<file path="src/rtl/fetch_decode.sv">
// Front end of the 9-bit-instruction core: PC, one-deep decode register,
// field split, branch/halt resolution with a one-bubble flush on taken BNZ.
module fetch_decode #(
  parameter int PW = 10,
  parameter int IW = 9
) (
  input  logic          clk,
  input  logic          rst_n,
  input  logic          start,
  input  logic          stall,
  output logic [PW-1:0] imem_addr,
  input  logic [IW-1:0] imem_data,
  input  logic          zero_flag,
  input  logic [PW-1:0] br_target,
  output logic [2:0]    opcode,
  output logic [2:0]    rd,
  output logic [2:0]    rs,
  output logic [2:0]    imm_code,
  output logic          imm_en,
  output logic [2:0]    lut_idx,
  output logic          instr_valid,
  output logic          running,
  output logic          done
);

  typedef enum logic [1:0] {
    S_IDLE = 2'd0,
    S_RUN  = 2'd1,
    S_DONE = 2'd2
  } state_e;

  localparam logic [2:0] OP_LDI = 3'b101;
  localparam logic [2:0] OP_BNZ = 3'b110;

  state_e        state_q, state_d;
  logic [PW-1:0] pc_q, pc_d;
  logic [IW-1:0] ir_q, ir_d;
  logic          valid_q, valid_d;
  logic          done_q, done_d;
  logic          is_halt, is_taken;

  // A flushed (invalid) halt or branch must never act, so both qualify on valid_q.
  assign is_halt  = valid_q && (ir_q == {IW{1'b1}});
  assign is_taken = valid_q && !stall && (ir_q[8:6] == OP_BNZ) && !zero_flag;

  always_comb begin
    state_d = state_q;
    pc_d    = pc_q;
    ir_d    = ir_q;
    valid_d = valid_q;
    done_d  = done_q;
    unique case (state_q)
      S_IDLE, S_DONE: begin
        if (start) begin
          state_d = S_RUN;
          pc_d    = '0;
          valid_d = 1'b0;
          done_d  = 1'b0;
        end
      end
      S_RUN: begin
        if (is_halt) begin
          state_d = S_DONE;
          valid_d = 1'b0;
          done_d  = 1'b1;
        end else if (is_taken) begin
          pc_d    = br_target;
          valid_d = 1'b0;
        end else if (!stall) begin
          ir_d    = imem_data;
          valid_d = 1'b1;
          pc_d    = pc_q + {{(PW-1){1'b0}}, 1'b1};
        end
      end
      default: begin
        state_d = S_IDLE;
      end
    endcase
  end

  always_ff @(posedge clk or negedge rst_n) begin
    if (!rst_n) begin
      state_q <= S_IDLE;
      pc_q    <= '0;
      ir_q    <= '0;
      valid_q <= 1'b0;
      done_q  <= 1'b0;
    end else begin
      state_q <= state_d;
      pc_q    <= pc_d;
      ir_q    <= ir_d;
      valid_q <= valid_d;
      done_q  <= done_d;
    end
  end

  assign imem_addr   = pc_q;
  assign opcode      = ir_q[8:6];
  assign rd          = ir_q[5:3];
  assign rs          = ir_q[2:0];
  assign imm_code    = ir_q[2:0];
  assign lut_idx     = ir_q[2:0];
  assign imm_en      = valid_q && (ir_q[8:6] == OP_LDI);
  assign instr_valid = valid_q;
  assign running     = (state_q == S_RUN);
  assign done        = done_q;

endmodule

</file>
<file path="config.mk">
export PLATFORM = asap7
export DESIGN_NAME = fetch_decode
export DESIGN_NICKNAME = d
export VERILOG_FILES = /design/src/rtl/fetch_decode.sv
export SDC_FILE = /design/constraint.sdc
export NUM_CORES = 1
export LEC_CHECK = 0
export ABC_AREA = 1
export BUFFER_PORTS_ARGS = -buffer_cell BUFx2_ASAP7_75t_R
export CORE_MARGIN = 2.5
export CORE_UTILIZATION = 49
export CORNER = TC
export DETAILED_ROUTE_END_ITERATION = 8
export PLACE_DENSITY = 0.89
export REMOVE_ABC_BUFFERS = 1
export SYNTH_ARGS = -nofsm -noshare
export SYNTH_HDL_FRONTEND = slang
export SYNTH_SLANG_ARGS = --single-unit
</file>
<file path="constraint.sdc">
# times in ps, capacitances in fF
create_clock -name clk -period 230 [get_ports clk]
set_input_delay 46 -clock clk [delete_from_list [all_inputs] [get_ports clk]]
set_output_delay 46 -clock clk [all_outputs]
set_load 2 [all_outputs]
</file>
==> out/metrics.yaml, run 1 <==
critPathLaunch: "ir_q[6]"
slew_at_the_pin_closest_to_its_max_slew_limit_ps: 105.0
synth_seq_area_share: 0.3417
power-per-cell-area_nw_per_um2: 12140
cts.clk_slew.worst_paths_ps: 44
tritoncts.num_buffers: 3
arrival_ps: 294
max-clock-path-buffers: 2
htree_num_levels: 1
complex_gate_fraction_of_the_synthesized_area: 0.2006
place.port_buffers: 52
num_io_pins: 53
p_comb_frac: 0.544
rr_startpoint: "ir_q[6]"
drive_above_1_share: 0.4903
die_area_um2: 149.2
flow.area_growth_from_synthesis_pct: 49.71
yosys.area_share.adder: 0
crit_path_max_incr_delay_ps: 79
number_of_failing_setup_endpoints_in_the_final_timing_report: 24
async_set_or_reset_flop_fraction_in_the_synthesized_netlist: 1.000
start_util: 0.5303
clock_latency_ps: 51
cap_viol_max_count: 0
final.hold.worst_slack_ps: 1.579
finalWirelength_um: 708
final_cells: 360
root_buffer: "BUFx2"
final_max_slew_viol_count: 0
max_slew_margin: 0.6717
die-height_um: 12.22
drt-pass1-iter-count: 4
leakagePower_nw: 33.46
gp_congestion: 0.5117
outcome: "finished, violations left"
drc: 0
crit_type: "flop to flop"
reg2reg_depth: 8
grt_start_max_net_pins: 24
synth_area_leaders: "DFFASRHQNx1, OAI21x1, NAND2x1"
swShare: 0.4061
cell_chain_of_the_critical_path: "NOR2x1 -> NAND2x1 -> NOR2x2 -> AOI21x1 -> NAND2x1 -> BUFx6f -> BUFx6f -> OAI21x1"
synth.ff_latch_count: 23
endpoint_kind: "flop"
fin_skew_ps: 5.106
synth_cell_types: 22
cts_tree: "done"
antenna_violating_nets_post_route: 0
finalCriticalPeriod_ps: 262.4
synth_warnings: 1
synth-simple-area-share: 0.3194
setup_slack_ps: -32.43
floorplan.rows: 25
synth.top_cell.area_share: 0.3417
overflow: 0
drt_iter0_markers: 34
timing.final.hold_violations: 0
cellInternalPower_mw: 0.2753
die_w_um: 12.22
final_common_cell: "BUFx2"
slowest_stage: "DFFASRHQNx1"
grt_util_all_layers: 0.05504
core_um2: 48.11
finalCritPeriodShare: 1.141
achievable-frequency_mhz: 3811
post-dp-hpwl_um: 517.8
worst-path-max-fanout: 5
dp.cells: 337
clock_sink_count: 23
grt_first_pass_wirelength_um: 1050
netlist.top_cell.by_area: "DFFASRHQNx1"
dominant_combinational_cell_family_by_area_after_synthesis: "simple AND/OR/NAND/NOR gates"
grt_pass1_vias: 2071
fin_area_um2: 38.20
insertedDiodeCount: 0
wl_per_cell_um: 1.967
design_power_total_mw: 0.4636
synth_flop_cell: "DFFASRHQNx1"
synth-xor-area-share: 0.03143
rsz0062_at_grt: "yes"
failing_checks: "setup timing"
critPathLaunchType: "flop"
syn_area_per_cell_um2: 0.1289
placed_standard_cell_area_um2: 33.37
most-common-layout-cells: "BUFx2, BUFx3, OAI21x1"
synthesis.area_um2: 25.52
layout.nets: 335
dr_total_vias: 2168
pwr-share-seq: 0.302
route.detailed.vias_per_inst: 6.022
worst_vdd_rail_ir_drop_mv: 3.027
worst_ep_required_time_ps: 261
worst_hold_path_type: "input pin to async pin"
power_frac_clock: 0.154
dp_slack_ps: -17.57
net-switching-power_mw: 0.1883
synthesized_netlist_cell_count: 198
what timing repair did:
item,CTS,global route
setup buffers,7,8
pin swaps,27,19
resized for setup,38,25
setup endpoints to repair,25,40
gates cloned,4,0
hold buffers,0,0
metrics by stage:
stage                       util  setup TNS [ps]
after global routing      0.7939          -674.3
after floorplan                -          -868.1
after detailed placement  0.6936          -249.5
after global placement    0.6936          -89.01
after CTS                 0.7609          -260.8
final                     0.7939          -510.4
Yosys cell counts, types with 4 or more instances:
library cell  number
NOR2x1            15
OAI21x1           30
DFFASRHQNx1       23
BUFx2              7
AOI21x1            9
OR3x1              4
NAND3x1           11
BUFx6f             4
INVx1             28
NAND2x1           38
XOR2x2             5
power by group through the flow:
stage               logic (mW)  registers, mW  clock network, mW
global placement         0.213          0.141                  0
CTS                      0.234          0.138             0.0692
global route             0.266          0.141             0.0732
detailed placement       0.217          0.142                  0
finish                   0.252          0.140             0.0715
floorplan                0.144          0.143                  0
cells by family (layout without fill, tap and decap cells):
logic type / Yosys count / after routing
xor gates and xnor gates: 5 / 5
other: 1 / 23
and+or+nand+nor: 80 / 80
DFF: 23 / 23
buffers and inverters: 44 / 134
AOI/OAI and AO/OA: 45 / 45
worst paths after layout:
path	endpoint	slack, ps
worst max-delay path	instr_valid	-32
worst min-delay path	done	2
worst max register to register	instr_valid	-32
worst min register to register	done	70
max in group asynchronous	imem_addr[4]	199
min in group clk	ir_q[0]	11
cell type report:
| type | count | area (um^2) |
|---|---|---|
| multi-input combinational | 130 | 15.69 |
| fill | 190 | 9.914 |
| timing repair buffer | 98 | 9.171 |
| sequential | 23 | 8.719 |
| inverter | 32 | 1.735 |
| tap | 50 | 1.458 |
| tie | 23 | 1.006 |
| clock buffer | 4 | 0.4228 |
registers in the layout, summed over array words and instances, names as in the netlist:
signal       cells
state_q          2
imem_addr       10
done             1
instr_valid      1
ir_q             9
per-layer routing:
| layer | routed length [um] | part of all wire | GRT usage |
|---|---|---|---|
| M6 | 0 | 0 | 0 |
| M3 | 351 | 0.50 | 0.1114 |
| M2 | 207 | 0.29 | 0.09856 |
| M4 | 113 | 0.16 | 0.03963 |
| M5 | 36 | 0.051 | 0.01926 |
| M7 | 0 | 0 | 0 |
worst max-delay path: cells and delay by family (launching register included):
kind,cells,cell delay (ps)
and+or+nand+nor,4,89
buffers and inverters,2,43
DFF,1,79
AOI/OAI and AO/OA,2,28
Power figures use the tool's default switching activity.
==> inputs of run 2 (changes only) <==
- CORE_UTILIZATION: 49 -> 30
- PLACE_DENSITY: 0.89 -> 0.64
==> out/metrics.yaml, run 2 (synthesized netlist as in run 1, its figures left out) <==
outcome: "finished, violations left"  # unchanged
failing_checks: "setup timing"  # unchanged
drt-pass1-iter-count: 2  # was 4
final_max_slew_viol_count: 0  # unchanged
drc: 0  # unchanged
rsz0062_at_grt: "yes"  # unchanged
rrSetupSlack_ps: -19  # was -32 ps
finalCritPeriodShare: 1.102  # was 1.141
timing.critical_path.mode_cell: "BUFx3"
worst_ep_required_time_ps: 184  # was 261 ps
route.detailed.vias_per_inst: 5.245  # was 6.022
slowest_stage: "DFFASRHQNx1"  # unchanged
clock_latency_ps: 54  # was 51 ps
final_core_utilization: 0.4590  # was 0.7939
endpoint_kind: "output pin"  # was flop
leakagePower_nw: 32.60  # was 33.46 nW
worst_hold_path_type: "input pin to flop"  # was input pin to async pin
post-dp-hpwl_um: 509.9  # was 517.8 um
start_util: 0.3119  # was 0.5303
grt_util_all_layers: 0.03750  # was 0.05504
cts_tree: "done"  # unchanged
slew_at_the_pin_closest_to_its_max_slew_limit_ps: 109.9  # was 105.0 ps
clock_sink_count: 23  # unchanged
number_of_failing_setup_endpoints_in_the_final_timing_report: 24  # unchanged
achievable-frequency_mhz: 3946  # was 3811 MHz
crit_type: "flop to output pin"  # was flop to flop
insertedDiodeCount: 0  # unchanged
critPathBufInv: 2  # unchanged
crit_path_max_incr_delay_ps: 78  # was 79 ps
dr_total_vias: 2014  # was 2168
root_buffer: "BUFx2"  # unchanged
tritoncts.num_buffers: 3  # unchanged
finalCriticalPeriod_ps: 253.4  # was 262.4 ps
wl_per_cell_um: 1.688  # was 1.967 um
flow.area_growth_from_synthesis_pct: 47.14  # was 49.71%
max-clock-path-buffers: 2  # unchanged
cell_chain_of_the_critical_path: "NOR2x2 -> BUFx3 -> AND3x1 -> BUFx3"  # was NOR2x1 -> NAND2x1 -> NOR2x2 -> AOI21x1 -> NAND2x1 -> BUFx6f -> BUFx6f -> OAI21x1
max_slew_margin: 0.6565  # was 0.6717
finalWirelength_um: 648  # was 708 um
cts.clk_slew.worst_paths_ps: 48  # was 44 ps
dp_slack_ps: -9.907  # was -17.57 ps
grt_pass1_vias: 1890  # was 2071
final_common_cell: "BUFx2"  # unchanged
largest_reg_flops: 10  # unchanged
timing.final.hold_violations: 0  # unchanged
overflow: 0  # unchanged
grt_start_max_net_pins: 24  # unchanged
drt_iter0_markers: 17  # was 34
layout.nets: 343  # was 335
most-common-layout-cells: "BUFx2, BUFx3, NAND2x1"  # was BUFx2, BUFx3, OAI21x1
worst_vdd_rail_ir_drop_mv: 4.752  # was 3.027 mV
critPathLaunchType: "flop"  # unchanged
crit_family: "flip-flops"  # was simple AND/OR/NAND/NOR gates
die-height_um: 14.22  # was 12.22 um
cap_viol_max_count: 0  # unchanged
core_um2: 81.79  # was 48.11 um^2
htree_num_levels: 1  # unchanged
antenna_violating_nets_post_route: 0  # unchanged
worst-path-max-fanout: 2  # was 5
die_w_um: 14.22  # was 12.22 um
arrival_ps: 207  # was 294 ps
die_area_um2: 202.3  # was 149.2 um^2
gp_congestion: 0.5361  # was 0.5117
power-per-cell-area_nw_per_um2: 12120  # was 12140 nW/um^2
num_io_pins: 53  # unchanged
setup_slack_ps: -23.44  # was -32.43 ps
fin_skew_ps: 7.448  # was 5.106 ps
drive_above_1_share: 0.4560  # was 0.4903
place.port_buffers: 52  # unchanged
floorplan.rows: 33  # was 25
grt_first_pass_wirelength_um: 934  # was 1050 um
-- run 2: cell count changes in the layout (fill, tap and decap cells not counted), sizes merged --
cell	change
BUF	+7
INV	+1
-- run 2: what timing repair did --
item	CTS	global route
pin swaps	1	3
endpoints found under the hold margin	0	2
setup endpoints to repair	33	40
setup buffers	15	10
hold buffers	0	1
resized for setup	20	19
cloned	0	2
-- run 2: path summary, 6_finish.rpt --
kind	from	end	cells past startpoint
setup reg to reg	ir_q[6]	instr_valid	9
max in group asynchronous	rst_n	state_q[0]	2
setup / recovery	ir_q[8]	imm_en	4
hold reg to reg	done	done	2
hold / removal	imem_data[7]	ir_q[7]	3
min in group asynchronous	rst_n	imem_addr[6]	2
-- run 2: per-layer routing --
metal | GRT usage | wire length, um | vias to the layer above
M7 | 0 | 0 | -
M4 | 0.02903 | 84 | 29
M1 | - | - | 828
M6 | 0 | 0 | 0
M5 | 0.01276 | 27 | 0
M2 | 0.07298 | 239 | 1067
M3 | 0.06975 | 296 | 90
-- run 2: cell type report --
class | instances | area [um^2]
Timing Repair Buffer | 106 | 9.608
Clock buffer | 3 | 0.2187
Fill cell | 453 | 44.25
Clock inverter | 1 | 0.08748
Inverter | 32 | 1.735
Tie cell | 23 | 1.006
Tap cell | 66 | 1.925
Sequential cell | 23 | 8.719
Multi-Input combinational cell | 130 | 14.24
-- run 2: power by group --
group          total, mW  internal, mW  switching [mW]
clock             0.0571        0.0158          0.0413
sequential         0.140         0.121          0.0192
combinational      0.258         0.133           0.125
-- run 2: worst min-delay path: stages --
cell	delay, ps
BUFx2	16
NAND3x1	13
NAND2x1	8
-- run 2: per-stage QoR --
stage	hold slack (ps)	setup TNS, ps	power [mW]	instance area [um^2]	std cells
after global placement	65.93	-10.73	0.3567	33.84	353
after CTS	1.506	-265.8	0.4365	35.95	371
after detailed placement	67.00	-72.01	0.3579	33.84	353
after global routing	2.789	-510.7	0.4754	37.54	384
after floorplan	24.84	-868.1	0.2872	25.30	208
final	4.383	-265.5	0.4552	37.54	384
